**config.mk**
```make
export PLATFORM = asap7
export DESIGN_NAME = y_mc_ctrl
export DESIGN_NICKNAME = d
export VERILOG_FILES = /design/src/rtl/y_mc_pkg.sv /design/src/rtl/y_mc_decode.sv /design/src/rtl/y_mc_ctrl.sv
export SDC_FILE = /design/constraint.sdc
export NUM_CORES = 1
export LEC_CHECK = 0
export ABC_AREA = 1
export ABC_CLOCK_PERIOD_IN_PS = 460
export BUFFER_PORTS_ARGS = -buffer_cell BUFx2_ASAP7_75t_R
export CAP_MARGIN = 20
export CORE_MARGIN = 2
export CORE_UTILIZATION = 55
export CORNER = TC
export CTS_CLUSTER_DIAMETER = 50
export DETAILED_ROUTE_END_ITERATION = 6
export GPL_TIMING_DRIVEN = 0
export PLACE_DENSITY_LB_ADDON = 0.1
export SYNTH_ARGS = -nofsm -noshare
export SYNTH_HDL_FRONTEND = slang
export SYNTH_SLANG_ARGS = --single-unit
```
**constraint.sdc**
```tcl
# times in ps, capacitances in fF
create_clock -name clk -period 460 [get_ports clk]
set_input_delay 46 -clock clk [delete_from_list [all_inputs] [get_ports clk]]
set_output_delay 46 -clock clk [all_outputs]
set_load 2 [all_outputs]
```
**src/rtl/y_mc_pkg.sv**
```systemverilog
// Shared types and encodings for the multi-cycle control unit.
package y_mc_pkg;

  typedef enum logic [2:0] {
    S_BOOT   = 3'd0,
    S_FETCH  = 3'd1,
    S_DECODE = 3'd2,
    S_EXEC   = 3'd3,
    S_MEM    = 3'd4,
    S_WB     = 3'd5,
    S_TRAP   = 3'd6
  } state_e;

  typedef enum logic [2:0] {
    C_R, C_I, C_LW, C_SW, C_BEQ, C_JAL, C_ILL
  } iclass_e;

  localparam logic [6:0] OP_R   = 7'b0110011;
  localparam logic [6:0] OP_I   = 7'b0010011;
  localparam logic [6:0] OP_LW  = 7'b0000011;
  localparam logic [6:0] OP_SW  = 7'b0100011;
  localparam logic [6:0] OP_BEQ = 7'b1100011;
  localparam logic [6:0] OP_JAL = 7'b1101111;

  localparam logic [2:0] ALU_AND = 3'b000;
  localparam logic [2:0] ALU_OR  = 3'b001;
  localparam logic [2:0] ALU_ADD = 3'b010;
  localparam logic [2:0] ALU_SUB = 3'b110;

  localparam logic [1:0] PC_PLUS4  = 2'b00;
  localparam logic [1:0] PC_BRANCH = 2'b01;
  localparam logic [1:0] PC_JUMP   = 2'b10;
  localparam logic [1:0] PC_VEC    = 2'b11;

  localparam logic [1:0] WB_ALU = 2'b00;
  localparam logic [1:0] WB_MEM = 2'b01;
  localparam logic [1:0] WB_PC4 = 2'b10;

endpackage

```
**src/rtl/y_mc_decode.sv**
```systemverilog
// Combinational opcode/funct3 classifier for the multi-cycle controller.
module y_mc_decode
  import y_mc_pkg::*;
(
  input  logic [6:0] opcode,
  input  logic [2:0] funct3,
  output iclass_e    iclass,
  output logic [2:0] r_alu_op,
  output logic       r_funct_ok,
  output logic       illegal
);

  always_comb begin
    illegal = 1'b0;
    case (opcode)
      OP_R:    iclass = C_R;
      OP_I:    iclass = C_I;
      OP_LW:   iclass = C_LW;
      OP_SW:   iclass = C_SW;
      OP_BEQ:  iclass = C_BEQ;
      OP_JAL:  iclass = C_JAL;
      default: begin
        iclass  = C_ILL;
        illegal = 1'b1;
      end
    endcase
  end

  // Only add/or/and are implemented; other funct3 values trap in EXEC.
  always_comb begin
    r_funct_ok = 1'b1;
    case (funct3)
      3'b000:  r_alu_op = ALU_ADD;
      3'b110:  r_alu_op = ALU_OR;
      3'b111:  r_alu_op = ALU_AND;
      default: begin
        r_alu_op   = ALU_AND;
        r_funct_ok = 1'b0;
      end
    endcase
  end

endmodule

```
**src/rtl/y_mc_ctrl.sv**
```systemverilog
// Multi-cycle control FSM: sequences each instruction over 3-5 cycles,
// handles data-memory wait states with a timeout, interrupts and retire count.
//
// state  | meaning
// BOOT   | load PC with reset vector
// FETCH  | load IR, or take a pending interrupt vector
// DECODE | register read, opcode legality check
// EXEC   | ALU operation; BEQ resolves and retires here
// MEM    | data access, held until dmem_ready or timeout
// WB     | register write and PC update, retires
// TRAP   | illegal opcode / memory timeout, jump to entry_point
module y_mc_ctrl
  import y_mc_pkg::*;
#(
  parameter int              XLEN        = 32,
  parameter logic [XLEN-1:0] RESET_VEC   = 'h28,
  parameter int              MEM_TIMEOUT = 15,
  parameter int              CNT_W       = 32
) (
  input  logic             clk,
  input  logic             rst,
  input  logic [31:0]      ins,
  input  logic             zero,
  input  logic             int_req,
  input  logic [XLEN-1:0]  entry_point,
  input  logic             dmem_ready,
  output logic             ir_write,
  output logic             pc_write,
  output logic [1:0]       pc_sel,
  output logic [XLEN-1:0]  vec_addr,
  output logic             reg_write,
  output logic             alu_src,
  output logic [2:0]       alu_op,
  output logic             mem_read,
  output logic             mem_write,
  output logic [1:0]       wb_sel,
  output logic             trap,
  output logic [CNT_W-1:0] retired,
  output logic [2:0]       state
);

  localparam logic [7:0] TMO_LAST = 8'(MEM_TIMEOUT - 1);

  state_e           state_q, state_d;
  logic [7:0]       tmo_q, tmo_d;
  logic [CNT_W-1:0] retired_q, retired_d;

  iclass_e    iclass;
  logic [2:0] r_alu_op;
  logic       r_funct_ok;
  logic       illegal;
  logic       retire;
  logic       unused_ins;

  assign unused_ins = ^{ins[31:15], ins[11:7]};

  y_mc_decode u_decode (
    .opcode     (ins[6:0]),
    .funct3     (ins[14:12]),
    .iclass     (iclass),
    .r_alu_op   (r_alu_op),
    .r_funct_ok (r_funct_ok),
    .illegal    (illegal)
  );

  always_comb begin
    state_d   = state_q;
    retire    = 1'b0;
    ir_write  = 1'b0;
    pc_write  = 1'b0;
    pc_sel    = PC_PLUS4;
    vec_addr  = '0;
    reg_write = 1'b0;
    alu_src   = 1'b0;
    alu_op    = ALU_AND;
    mem_read  = 1'b0;
    mem_write = 1'b0;
    wb_sel    = WB_ALU;
    trap      = 1'b0;

    case (state_q)
      S_BOOT: begin
        pc_write = 1'b1;
        pc_sel   = PC_VEC;
        vec_addr = RESET_VEC;
        state_d  = S_FETCH;
      end
      S_FETCH: begin
        if (int_req) begin
          pc_write = 1'b1;
          pc_sel   = PC_VEC;
          vec_addr = entry_point;
        end else begin
          ir_write = 1'b1;
          state_d  = S_DECODE;
        end
      end
      S_DECODE: state_d = illegal ? S_TRAP : S_EXEC;
      S_EXEC: begin
        case (iclass)
          C_R: begin
            alu_src = 1'b0;
            if (r_funct_ok) begin
              alu_op  = r_alu_op;
              state_d = S_WB;
            end else begin
              state_d = S_TRAP;
            end
          end
          C_I: begin
            alu_src = 1'b1;
            alu_op  = ALU_ADD;
            state_d = S_WB;
          end
          C_LW, C_SW: begin
            alu_src = 1'b1;
            alu_op  = ALU_ADD;
            state_d = S_MEM;
          end
          C_BEQ: begin
            alu_src  = 1'b0;
            alu_op   = ALU_SUB;
            pc_write = 1'b1;
            pc_sel   = zero ? PC_BRANCH : PC_PLUS4;
            retire   = 1'b1;
            state_d  = S_FETCH;
          end
          C_JAL:   state_d = S_WB;
          default: state_d = S_TRAP;
        endcase
      end
      S_MEM: begin
        mem_read  = (iclass == C_LW);
        mem_write = (iclass == C_SW);
        if (dmem_ready) begin
          if (iclass == C_SW) begin
            pc_write = 1'b1;
            pc_sel   = PC_PLUS4;
            retire   = 1'b1;
            state_d  = S_FETCH;
          end else begin
            state_d = S_WB;
          end
        end else if (tmo_q == TMO_LAST) begin
          state_d = S_TRAP;
        end
      end
      S_WB: begin
        reg_write = 1'b1;
        pc_write  = 1'b1;
        retire    = 1'b1;
        state_d   = S_FETCH;
        case (iclass)
          C_LW:    wb_sel = WB_MEM;
          C_JAL: begin
            wb_sel = WB_PC4;
            pc_sel = PC_JUMP;
          end
          default: wb_sel = WB_ALU;
        endcase
      end
      S_TRAP: begin
        trap     = 1'b1;
        pc_write = 1'b1;
        pc_sel   = PC_VEC;
        vec_addr = entry_point;
        state_d  = S_FETCH;
      end
      default: state_d = S_BOOT;
    endcase

    if (rst) begin
      ir_write  = 1'b0;
      pc_write  = 1'b0;
      reg_write = 1'b0;
      mem_read  = 1'b0;
      mem_write = 1'b0;
      trap      = 1'b0;
      retire    = 1'b0;
      state_d   = S_BOOT;
    end
  end

  // Held at zero outside MEM so every entry into MEM starts a fresh count.
  always_comb begin
    tmo_d = tmo_q;
    if (state_q != S_MEM) begin
      tmo_d = '0;
    end else if (!dmem_ready) begin
      tmo_d = tmo_q + 8'd1;
    end
  end

  always_comb begin
    retired_d = retired_q;
    if (retire) begin
      retired_d = retired_q + CNT_W'(1);
    end
  end

  always_ff @(posedge clk) begin
    if (rst) begin
      state_q   <= S_BOOT;
      tmo_q     <= '0;
      retired_q <= '0;
    end else begin
      state_q   <= state_d;
      tmo_q     <= tmo_d;
      retired_q <= retired_d;
    end
  end

  assign retired = retired_q;
  assign state   = state_q;

endmodule

```
==> impl_metrics.py <==
metrics = {
    "worst_setup_path": {
        "path_class": "register to output pin",
        "start_kind": "register",
        "slowest_stage": "DFFHQNx1",
        "critPathTopFamily": "simple AND/OR/NAND/NOR gates",
        "worstPathArrival_ps": 373,
        "crit_buf_inv": 3,
        "crit_top_cell": "NAND2x1",
        "cp.required_ps": 414,
        "path_max_fanout": 10,
        "crit_chain": "NAND2x1, NOR2x1, NAND2x1, NOR3x1, OAI21x1, INVx3, BUFx6f, AO21x1, BUFx2",
        "max_stage_delay_ps": 75,
        "worstSetupEndpointType": "output pin",
    },
    "hold_path": {
        "hp-class": "input pin to register",
    },
    "floorplanning": {
        "dieHeight_um": 13.4,
        "die_w_um": 13.4,
        "io_pins": 150,
        "initial_utilization_pct": 56.7,
        "die_area_um2": 180,
        "rows": 34,
        "core_um2": 85.8,
    },
    "sta": {
        "holdWs_ps": 10.0,
        "post-route-period-util_pct": 91.1,
        "slew_headroom_pct": 67.8,
        "setup_viol": 0,
        "worst_pin_slew_ps": 103,
        "skew_ps": 7.05,
        "min_period_ps": 419,
        "fmax_mhz": 2390,
        "hold_viol_final": 0,
        "tns_ps": 0,
        "worst_slack_ps": 40.8,
        "rsz0062_at_grt": "no",
        "slew_violations": 0,
    },
    "final_layout": {
        "area_growth_pct": 25.2,
        "postLayoutCellArea_um2": 60.9,
        "layout.nets": 662,
        "final_cell_mix": "142 x BUFx2, 78 x NOR2x1, 71 x INVx1, 64 x NAND2x1, 49 x AND2x2",
        "layout.cells.non_filler": 662,
        "drive_above_1_share_pct": 38.2,
        "fin_util_pct": 71.0,
        "layout_commonest_cell": "BUFx2",
        "insertedDiodeCount": 0,
    },
    "clock_tree": {
        "cts_root_buffer": "BUFx2",
        "clock-sinks": 43,
        "cts_tree": "done",
        "ctsHoldBuffers": 0,
        "clock_path_buffers": 2,
        "cts_buffers": 5,
        "clk_latency_ps": 58,
        "cts.htree.levels": 2,
        "clk_pin_slew_worst_paths_ps": 45,
    },
    "placed_design": {
        "place_ws_ps": 82.2,
        "place_congestion": 0.571,
        "placed_area_um2": 59.8,
        "dp_cells": 653,
        "dpl.hpwl_mm": 1.05,
        "io_buffers": 126,
    },
    "yosys": {
        "yosysWarnings": 1,
        "synth_adder_area_share_pct": 0,
        "syn_nets": 528,
        "synth_area_per_cell_um2": 0.106,
        "synth-seq-cells": 43,
        "synth_top_area_share_pct": 25.8,
        "synth_comb_area_leader": "simple AND/OR/NAND/NOR gates",
        "synth_compound_area_share_pct": 15.4,
        "yosys.area_share.simple_pct": 48.2,
        "synth_area_leaders": "DFFHQNx1 26%, NOR2x1 14%, NAND2x1 12%",
        "synth_cell_types": 29,
        "synth_top_area_cell": "DFFHQNx1",
        "yosys.area_share.xor_xnor_pct": 1.32,
        "yosys_most_used_dff": "DFFHQNx1",
        "yosysSeqAreaShare_pct": 25.8,
        "async_flop_share_pct": 0,
        "synthesis.area_um2": 48.6,
        "synth_cells": 459,
    },
    "pwr": {
        "finalPower_uw": 363,
        "power_density_nw_per_um2": 5970,
        "leakage_nw": 57.9,
        "p_clk_share_pct": 21.3,
        "switching_power_uw": 134,
        "ir_drop_mv": 2.11,
        "comb_power_share_pct": 44.6,
        "internal-power_uw": 230,
        "seqPwrFrac_pct": 34.0,
        "swShare_pct": 36.7,
    },
    "global_route": {
        "grt_remaining_overflow": 0,
        "grt_pass1_vias": 3923,
        "grt_pass1_wl_mm": 1.91,
        "grt_max_degree": 15,
        "grt_use_total_pct": 8.09,
    },
    "run_status": {
        "status": "finished, final reports clean",
    },
    "routing": {
        "drcViolationCount": 0,
        "via_per_inst": 6.18,
        "firstDrtPassIters": 3,
        "dr.first_iter.drc_count": 45,
        "ant_nets": 0,
        "vias": 4089,
        "wirelength_mm": 1.21,
        "wire_per_inst_um": 1.83,
    },
    "flow_run": {
        "maxCapViolations": 0,
    },
}
==> area by class of cell <==
cell class | count | area (um^2)
inverter | 75 | 3.37
sequential | 43 | 12.5
multi-input combinational | 327 | 31.5
tap | 68 | 1.98
buffer | 14 | 1.18
clock buffer | 7 | 0.919
fill | 505 | 24.9
clock inverter | 1 | 0.102
timing repair buffer | 127 | 9.27
==> state kept, by name (all words and copies together) (netlist names) <==
name and cells:
retired 32, state 3, tmo_q 8
==> layer usage <==
metal / wire, um / GRT usage (%)
M2: 455 / 17.1
M3: 571 / 16.7
M4: 116 / 2.89
M5: 70 / 2.35
M6: 0 / 0
M7: 0 / 0
==> power groups by stage <==
stage               clock [mW]  combinational, mW  sequential, mW
global placement             0              0.162           0.129
floorplan                    0              0.110           0.128
global route            0.0821              0.171           0.124
CTS                     0.0781              0.164           0.124
finish                  0.0776              0.162           0.124
detailed placement           0              0.164           0.129
==> kinds of logic after synthesis <==
group                  Yosys count
XOR/XNOR                         4
AND/OR/NAND/NOR                255
AO/OA/AOI/OAI                   68
flip-flops                      43
buffers and inverters           89
==> synth_stat cells, types with 11 or more instances <==
library cell / instances
AND2x2: 49
AND3x1: 20
AO21x1: 11
AOI21x1: 16
BUFx2: 11
DFFHQNx1: 43
INVx1: 71
NAND2x1: 64
NOR2x1: 78
OA21x2: 12
OAI21x1: 27
OR3x1: 13
==> worst register-to-register path, stage delays in order (launching register included) <==
cell,delay [ps]
DFFHQNx1,75
NAND2x1,25
NOR2x1,25
NAND2x1,29
NOR3x1,39
OAI21x1,35
BUFx3,33
BUFx3,38
NAND2x1,18
AOI21x1,13
==> worst paths after layout <==
check	from	endpoint	slack, ps	depth (start not counted)
max	state[0]	pc_write	41	9
min	dmem_ready	tmo_q[0]	10	3
max reg2reg	state[0]	retired[6]	117	9
min reg2reg	retired[10]	retired[10]	62	1
==> what timing repair did <==
item / 4_1_cts / 5_1_grt
resized for setup: 0 / 0
setup endpoints to repair: 0 / 1
setup buffers: 0 / 1
endpoints found under the hold margin: 0 / 0
(Power assumes the default switching activity.)
